===== config.mk =====
export PLATFORM = ihp-sg13g2
export DESIGN_NAME = btn_debounce
export DESIGN_NICKNAME = d
export VERILOG_FILES = /design/src/rtl/btn_debounce.sv
export SDC_FILE = /design/constraint.sdc
export NUM_CORES = 1
export LEC_CHECK = 0
export CAP_MARGIN = 10
export CORE_MARGIN = 20
export CORE_UTILIZATION = 61
export DETAILED_ROUTE_END_ITERATION = 16
export DONT_BUFFER_PORTS = 1
export GPL_ROUTABILITY_DRIVEN = 0
export GPL_TIMING_DRIVEN = 0
export PLACE_DENSITY = 0.79
export SLEW_MARGIN = 25
export SYNTH_ARGS = -nofsm -noshare
export SYNTH_HDL_FRONTEND = slang
export SYNTH_SLANG_ARGS = --single-unit

===== constraint.sdc =====
create_clock -name clk -period 1.6 [get_ports clk]
set_input_delay 0.08 -clock clk [delete_from_list [all_inputs] [get_ports clk]]
set_output_delay 0.08 -clock clk [all_outputs]
set_load 0.02 [all_outputs]

===== src/rtl/btn_debounce.sv =====
// Push-button conditioner: 2-FF synchroniser, polarity normalisation and
// counter-based debounce with a clean level plus one-cycle press/release strobes.
module btn_debounce #(
   parameter int unsigned DEBOUNCE_CYCLES = 1000000,
   parameter bit          ACTIVE_LOW      = 1'b1
) (
   input  logic clk,
   input  logic rst,
   input  logic btn_raw,
   output logic btn_level,
   output logic btn_press,
   output logic btn_release
);

   localparam int unsigned     CNT_W   = (DEBOUNCE_CYCLES > 1) ? $clog2(DEBOUNCE_CYCLES) : 1;
   localparam logic [CNT_W-1:0] CNT_MAX = CNT_W'(DEBOUNCE_CYCLES - 1);
   // Raw pad value that corresponds to "released"; sync FFs reset to it.
   localparam logic            RAW_REL = ACTIVE_LOW ? 1'b1 : 1'b0;

   localparam logic [1:0] ST_IDLE         = 2'd0;
   localparam logic [1:0] ST_PRESS_WAIT   = 2'd1;
   localparam logic [1:0] ST_PRESSED      = 2'd2;
   localparam logic [1:0] ST_RELEASE_WAIT = 2'd3;

   logic             sync1_q, sync2_q;
   logic             pressed_c;
   logic [1:0]       state_q, state_d;
   logic [CNT_W-1:0] cnt_q, cnt_d;
   logic             level_q, level_d;
   logic             press_q, press_d;
   logic             release_q, release_d;

   // Two-stage synchroniser for the asynchronous pad input.
   always_ff @(posedge clk or negedge rst) begin
      if (!rst) begin
         sync1_q <= RAW_REL;
         sync2_q <= RAW_REL;
      end else begin
         sync1_q <= btn_raw;
         sync2_q <= sync1_q;
      end
   end

   // Normalised synced sample: 1 = pressed regardless of pad polarity.
   assign pressed_c = ACTIVE_LOW ? ~sync2_q : sync2_q;

   // State, counter and registered outputs.
   always_ff @(posedge clk or negedge rst) begin
      if (!rst) begin
         state_q   <= ST_IDLE;
         cnt_q     <= '0;
         level_q   <= 1'b0;
         press_q   <= 1'b0;
         release_q <= 1'b0;
      end else begin
         state_q   <= state_d;
         cnt_q     <= cnt_d;
         level_q   <= level_d;
         press_q   <= press_d;
         release_q <= release_d;
      end
   end

   // Next-state logic: any opposite sample in a WAIT state aborts qualification.
   always_comb begin
      state_d   = state_q;
      cnt_d     = cnt_q;
      level_d   = level_q;
      press_d   = 1'b0;
      release_d = 1'b0;
      case (state_q)
         ST_IDLE: begin
            if (pressed_c) begin
               state_d = ST_PRESS_WAIT;
               cnt_d   = '0;
            end
         end
         ST_PRESS_WAIT: begin
            if (!pressed_c) begin
               state_d = ST_IDLE;
               cnt_d   = '0;
            end else if (cnt_q == CNT_MAX) begin
               state_d = ST_PRESSED;
               cnt_d   = '0;
               level_d = 1'b1;
               press_d = 1'b1;
            end else begin
               cnt_d = cnt_q + CNT_W'(1);
            end
         end
         ST_PRESSED: begin
            if (!pressed_c) begin
               state_d = ST_RELEASE_WAIT;
               cnt_d   = '0;
            end
         end
         ST_RELEASE_WAIT: begin
            if (pressed_c) begin
               state_d = ST_PRESSED;
               cnt_d   = '0;
            end else if (cnt_q == CNT_MAX) begin
               state_d   = ST_IDLE;
               cnt_d     = '0;
               level_d   = 1'b0;
               release_d = 1'b1;
            end else begin
               cnt_d = cnt_q + CNT_W'(1);
            end
         end
         default: begin
            state_d = ST_IDLE;
            cnt_d   = '0;
            level_d = 1'b0;
         end
      endcase
   end

   assign btn_level   = level_q;
   assign btn_press   = press_q;
   assign btn_release = release_q;

endmodule

After elaboration in Yosys (flattened, before gate mapping)
Cells that the tools add are included.
W data, S select, Z words.
{"block": "word_totals", "reg_bits": 27, "input_bits": 3, "elab_cells": 48}
{"block": "classes", "n_addsub": 1, "eq_ne": 12, "n_mux": 23, "n_reduce_logical": 5}
{"cell": "$mux W20", "count": 5}
{"cell": "$pmux W20 S4", "count": 1}
{"cell": "$add A20 B1 Y20 const B", "count": 1}
{"cell": "$eq A20 B20 Y1 const B", "count": 1}
{"cell": "$mux W2", "count": 6}
{"cell": "$ne A2 B2 Y1 const B", "count": 6}
{"cell": "$mux W1", "count": 9}
{"cell": "$pmux W2 S4", "count": 1}
{"cell": "$ne A3 B3 Y1 const B", "count": 2}
{"cell": "$reduce_and A5 Y1", "count": 1}
{"cell": "$eq A2 B2 Y1 const B", "count": 2}
{"cell": "$reduce_and A4 Y1", "count": 1}
{"cell": "$eq A2 B1 Y1 const B", "count": 1}
{"cell": "$logic_not A2 Y1", "count": 1}
{"cell": "$pmux W1 S2", "count": 1}
{"cell": "$reduce_and A2 Y1", "count": 1}
{"cell": "$reduce_bool A2 Y1", "count": 1}

Logic depth before layout (Yosys ltp)
Gate-level depths: netlist of the first run.
{"block": "depth", "word_depth": 4, "depth_mapped": 6, "mapped_depth_nobuf": 5}

Least setup slack after synthesis of the first run
No wires, ideal clock.
{"block": "synth_timing", "path_kind": "register to register", "from": "register cnt_q[2]", "to": "register cnt_q[15]", "arrival_time_ns": 1.017, "slack_ns": 0.458, "path_stages_with_launch": 7, "n_path_buf": 1, "period_less_slack_ns": 1.142, "cell_sequence": "dfrbpq_1 nand4_1 or3_1 buf_2 nor4_2 xnor2_1 nor2_1"}
{"block": "synth_between", "elab_chain_len": 4}
{"item": "start: declaration", "line": "28", "text": "logic [CNT_W-1:0] cnt_q, cnt_d;"}
{"item": "start signal: assignment", "line": "57", "text": "cnt_q <= cnt_d;"}
{"item": "$add A20 B1 Y20 / $eq A20 B20 Y1 (equally long branches)"}
{"item": "$mux W20 *", "line": "82, 101"}
{"item": "$mux W20 (on tied branches)", "line": "98, 79"}
{"item": "$pmux W20 S4 *", "line": "71", "text": "case (state_q)"}
Every way passes the cells marked *; elsewhere a longest branch is shown, timed or not.
A chain may end at the register's enable or synchronous reset.

Worst setup path in the final report of the first run
{"block": "layout_timing", "from": "register state_q[1]", "to": "register cnt_q[2]"}
{"block": "layout_between", "elab_chain_len": 3}
{"item": "start: declaration", "line": "27", "text": "logic [1:0] state_q, state_d;"}
{"item": "start signal: assignment", "line": "56", "text": "state_q <= state_d;"}
{"item": "$eq A2 B2 Y1 / $logic_not A2 Y1 (equally long branches)", "line": "71"}
{"item": "$ne A2 B2 Y1 (no line)"}
{"item": "$reduce_and A2 Y1 (no line)"}
Several ways; a longest one is shown, not always the timed one.

==> metrics.txt, run 1 <==
Most Frequent Cell on Critical Path buf_1; post-DR wirelength/cell 24.40 um; # Max-Cap Violations 0; peak supply drop 3778 uV; xor and xnor area share after synthesis 5.121%; Worst Clk Skew 0.005593 ns; # setup viols final 0; die area between 10000 and 15000 um^2; initial core utilization 65.58%; most common cell after layout, fill and taps aside dfrbpq_1; GRT Residual Overflow 0; WP data required 1.67 ns; Simple-Gate Fraction of Synth Area 30.23%; syn nets 152; Final Cycle Share between 90% and 100%; Crit Path Class reg2reg; setup TNS 0 ns; worst-path fanout max 8; Final Hold Viols 0; Max H-tree Level 2; CTS tree done; Synth Area per Inst 17.12 um^2; Layout area overhead 5.263%; CP Capture Type register; routed via count 1130; Reg area roughly 1300 um^2; Residual DRC 0; commonest non-fill, non-tap cells in the layout dfrbpq_1, o21ai_1, nand2_1; CTS Root Cell buf_2; Nets 168; antenna violations before repair 0; 1st-pass router iterations 4; first-pass GRT wire length ~6600 um; max-fanout violation count 0; worst-case clock buffer depth 2; antenna-violating nets left 0; I/O pin count 6; Worst-path clk slew 0.07 ns; outcome completed; Crit-path slowest cell nor2_1; Critical Path AT between 1.5 and 2 ns; multi-input logic area 1154 um^2; post-synthesis mux area share 0%; Die Wd 104.7 um; final worst slack 0.1459 ns; total CTS buffers 5; fraction of layout cells with a size suffix above 1 9.146%; post-synthesis compound-gate area fraction 9.882%; Critical Path Max Stage Delay 0.33 ns; HPWL Detailed 2723 um; post-place setup slack about 0.21 ns; worst relative slew slack 85.84%; Final Max Tran Viols 0; worst min path class reg2reg; RSZ-0062 raised after global routing no; port bufs 0; Taps Inserted 0; WL final 4001 um; synth warn 1; Die Height 104.7 um; Post-Syn Instances 149; post-synthesis cell area 2551 um^2; Cell Pwr Density 428.2 nW/um^2; crit path cell chain xor2_1, nor2_1, buf_1, buf_1, nand2_1, o21ai_1; worst skew pair latency 0.21 ns; Fill cells 184; f_max 687.7 MHz; minimum clock period after layout 1.454 ns; gr usage total 5.510%; # rows 16; drt via density ~6.9; CP Launch Type register; leak pwr 85.98 nW; total power 1.150 mW; Core Region 3890 um^2; post-synthesis register bit count 27; sequential area share after synthesis 51.85%; clock sink count 27; number of global-route vias before repair 1111; largest family of logic cells by synthesized area simple AND/OR/NAND/NOR gates; diode count 0; Tightest Pin Transition about 0.36 ns; largest net degree at the start of global routing 28; synth unique cells 27; drt initial violations ~110
## cell type report
cell class | instances | share of cell area (%)
Timing Repair Buffer | 9 | 3.108
Buffer | 4 | 1.149
Sequential cell | 27 | 49.26
Inverter | 8 | 1.622
Clock buffer | 5 | 1.689
Multi-Input combinational cell | 110 | 42.97
Clock inverter | 1 | 0.2027
## critical path, delay by kind of cell, from the launching register on
family / cells / cell delay, ns
AOI/OAI and AO/OA: 1 / 0.07
xor gates and xnor gates: 1 / 0.17
buffers and inverters: 2 / 0.38
DFF: 1 / 0.25
and+or+nand+nor: 2 / 0.44
## report_power, final
part           total [mW]  internal (mW)  switching [mW]
registers           0.914          0.908         0.00591
logic              0.0407         0.0120          0.0287
clock network       0.195         0.0647           0.130
## kinds of logic after synthesis
group | after synthesis
AOI/OAI and AO/OA | 26
xor gates and xnor gates | 9
buffers and inverters | 12
DFF | 27
and+or+nand+nor | 75
## metrics by stage
step	hold WS, ns	util, %	std cells	area (um^2)
after floorplan	0.1308	-	149	2551
after global placement	0.1314	65.58	149	2551
after detailed placement	0.1396	65.95	151	2566
after CTS	0.2048	68.10	159	2649
after global routing	0.2105	69.03	164	2685
final	0.2032	69.03	164	2685
## layer usage
metal	wire (um)	share of wire, %	vias up	track usage (%)
Metal1	-	-	584	-
Metal2	2151	54	518	14.91
Metal3	1747	44	28	8.071
Metal4	102	2.5	0	0
Metal5	0	0	-	0
## state kept, by name (all words and copies together), names as in the netlist
register / cells
cnt_q: 20
state_q: 2
btn_level: 1
btn_press: 1
btn_release: 1
sync1_q: 1
sync2_q: 1
## cell usage after synthesis
cell type / instances / area share (%)
a21o_1: 3 / 1.5
a21oi_1: 4 / 1.4
a22oi_1: 3 / 1.3
and2_1: 3 / 1.1
and3_2: 1 / 0.50
and4_1: 1 / 0.57
and4_2: 1 / 0.64
buf_1: 3 / 0.85
buf_2: 1 / 0.36
dfrbpq_1: 27 / 52
inv_1: 8 / 1.7
nand2_1: 13 / 3.7
nand2b_1: 6 / 2.1
nand3_1: 6 / 2.1
nand3b_1: 2 / 1.0
nand4_1: 10 / 4.3
nor2_1: 12 / 3.4
nor2b_1: 3 / 1.1
nor3_1: 4 / 1.4
nor3_2: 1 / 0.64
nor4_1: 2 / 0.85
nor4_2: 6 / 5.1
o21ai_1: 16 / 5.7
or2_1: 2 / 0.71
or3_1: 2 / 1.0
xnor2_1: 6 / 3.4
xor2_1: 3 / 1.7
## worst paths after layout
check / depth (start not counted) / slack [ns] / from / endpoint
hold / removal: 0 / 0.20 / sync1_q / sync2_q
setup reg to reg: 6 / 0.15 / state_q[1] / cnt_q[2]
max in group asynchronous: 3 / 0.85 / rst / cnt_q[0]
hold reg to reg: 0 / 0.20 / sync1_q / sync2_q
min in group asynchronous: 3 / 0.64 / rst / cnt_q[7]
setup / recovery: 6 / 0.15 / state_q[1] / cnt_q[2]
## timing repair
action,4_1_cts,5_1_grt
gates resized for setup,0,0
endpoints found under the hold margin,28,0
setup buffers,0,0
hold buffers,2,0
(Power assumes the default switching activity.)
==> run 2: changes to the inputs <==
- CORE_UTILIZATION: 61 -> 30
- HOLD_SLACK_MARGIN: unset -> 0.06
- PLACE_DENSITY: 0.79 -> 0.44
==> metrics.txt, run 2 (synthesis gave the netlist of run 1 again) <==
Fill cells 527 (was 184); Final Max Tran Viols 0 (unchanged); drt via density 6.822 (was 6.890); Die Height 132.2 um (was 104.7 um); multi-input logic area 1158 um^2 (was 1154 um^2); drt initial violations 30 (was 105); number of global-route vias before repair 1139 (was 1111); Reg with most FFs cnt_q (unchanged); Metal3 wire len 2064 um (was 1747 um); Die Wd 132.2 um (was 104.7 um); Core Region 7971 um^2 (was 3890 um^2); CTS tree done (unchanged); Core Util, Final 33.99% (was 69.03%); I/O pin count 6 (unchanged); WHS Endpoint sync2_q (unchanged); HPWL Detailed 2971 um (was 2723 um); fraction of layout cells with a size suffix above 1 9.816% (was 9.146%); Worst-path clk slew 0.05 ns (was 0.07 ns); design area 2709 um^2 (was 2685 um^2); Layout area overhead 6.188% (was 5.263%); Nets 167 (was 168); Metal2 Wirelength 2338 um (was 2151 um); Final Hold Viols 0 (unchanged); routed via count 1112 (was 1130); 1st-pass router iterations 4 (unchanged); antenna violations before repair 0 (unchanged); Cell Pwr Density 454.8 nW/um^2 (was 428.2 nW/um^2); initial core utilization 32.01% (was 65.58%); largest net degree at the start of global routing 28 (unchanged); outcome completed (unchanged); Largest register FFs 20 (unchanged); minimum clock period after layout 1.440 ns (was 1.454 ns); Critical Path AT 1.53 ns (was 1.52 ns); Worst Reg2Reg Path Length in Cells 6 (unchanged); DR WL Metal4 47 um (was 102 um); Post-DP Area 2566 um^2 (unchanged); WP data required 1.69 ns (was 1.67 ns); Worst Clk Skew 0.007304 ns (was 0.005593 ns); Residual DRC 0 (unchanged); setup TNS 0 ns (unchanged); post-place setup slack 0.1605 ns (was 0.2085 ns); WL final 4451 um (was 4001 um); top flop regs cnt_q: 20 flops, state_q: 2 flops (unchanged); clock sink count 27 (unchanged); GRT Residual Overflow 0 (unchanged); Crit Path Class reg2reg (unchanged); # setup viols final 0 (unchanged); gr usage total 3.607% (was 5.510%); Reg area 1323 um^2 (unchanged); max-fanout violation count 0 (unchanged); r2r setup slk 0.16 ns (was 0.15 ns); worst-case clock buffer depth 2 (unchanged); Post-CTS Setup Bufs 0 (unchanged); Final Cycle Share 90.00% (was 90.88%); # Max-Cap Violations 0 (unchanged); final std cells w/o fill 163 (was 164); antenna-violating nets left 0 (unchanged); CP Launch Type register (unchanged); f_max 694.4 MHz (was 687.7 MHz); worst relative slew slack 86.83% (was 85.84%); worst-path fanout max 8 (unchanged); post-DR wirelength/cell 27.31 um (was 24.40 um); total CTS buffers 5 (unchanged); first-pass GRT wire length 6962 um (was 6573 um); most common cell after layout, fill and taps aside dfrbpq_1 (unchanged); total power 1.232 mW (was 1.150 mW); diode count 0 (unchanged); worst skew pair latency 0.20 ns (was 0.21 ns); hold slack 0.2003 ns (was 0.2032 ns); peak supply drop 4252 uV (was 3778 uV); reg2reg end cnt_q[8] (was cnt_q[2]); Hold Startpoint sync1_q (unchanged); Tightest Pin Transition 0.3303 ns (was 0.3551 ns); worst min path class reg2reg (unchanged); RSZ-0062 raised after global routing no (unchanged); final worst slack 0.1599 ns (was 0.1459 ns); CTS Root Cell buf_4 (was buf_2); # rows 23 (was 16); port bufs 0 (unchanged); leak pwr 335.6 nW (was 85.98 nW); Hold Path Stages 0 (unchanged); commonest non-fill, non-tap cells in the layout dfrbpq_1, o21ai_1, nand2_1 (unchanged); die area 17480 um^2 (was 10960 um^2); Taps Inserted 0 (unchanged); Max H-tree Level 2 (unchanged); placed insts 151 (unchanged); r2r startpoint state_q[1] (unchanged); CP Capture Type register (unchanged)
[run 2: changes by cell type in the layout (fill, tap and decap cells not counted), sizes merged]
cell | before | now
buf | 16 | 15
[run 2: where the power goes]
part	total (mW)	internal, mW	switching [mW]
Clock	0.271	0.118	0.153
Combinational	0.0414	0.0118	0.0296
Sequential	0.919	0.913	0.00599
[run 2: how the worst max path moves through the flow]
stage	depth (start not counted)	to	start
detailed placement	6	cnt_q[19]	state_q[1]
CTS	6	cnt_q[19]	state_q[1]
global placement	5	cnt_q[19]	cnt_q[1]
floorplan	6	cnt_q[15]	cnt_q[2]
finish	6	cnt_q[8]	state_q[1]
global route	6	cnt_q[8]	state_q[1]
[run 2: layer usage]
layer   vias to the layer above  track usage (%)  share of wire, %
Metal1                      581                -                 -
Metal2                      517            8.638                53
Metal3                       14            6.008                46
Metal4                        0           0.1076               1.1
Metal5                        -                0                 0
[run 2: what timing repair did]
action	in CTS	in global routing
hold endpoints to repair	28	0
resized for setup	0	1
setup endpoints to repair	0	1
hold buffers	2	0
[run 2: cell type report]
class | instances | share of cell area, %
Inverter | 8 | 1.608
Timing Repair Buffer | 8 | 2.813
Multi-Input combinational cell | 110 | 42.73
Clock inverter | 1 | 0.2009
Clock buffer | 5 | 2.679
Buffer | 4 | 1.139
Sequential cell | 27 | 48.83
[run 2: critical path, cell delays in order, from the launching register on]
cell and delay [ns]:
dfrbpq_1 0.24, xor2_1 0.25, nand2_1 0.24, buf_1 0.14, buf_1 0.16, nor4_1 0.18
a21o_1 0.11
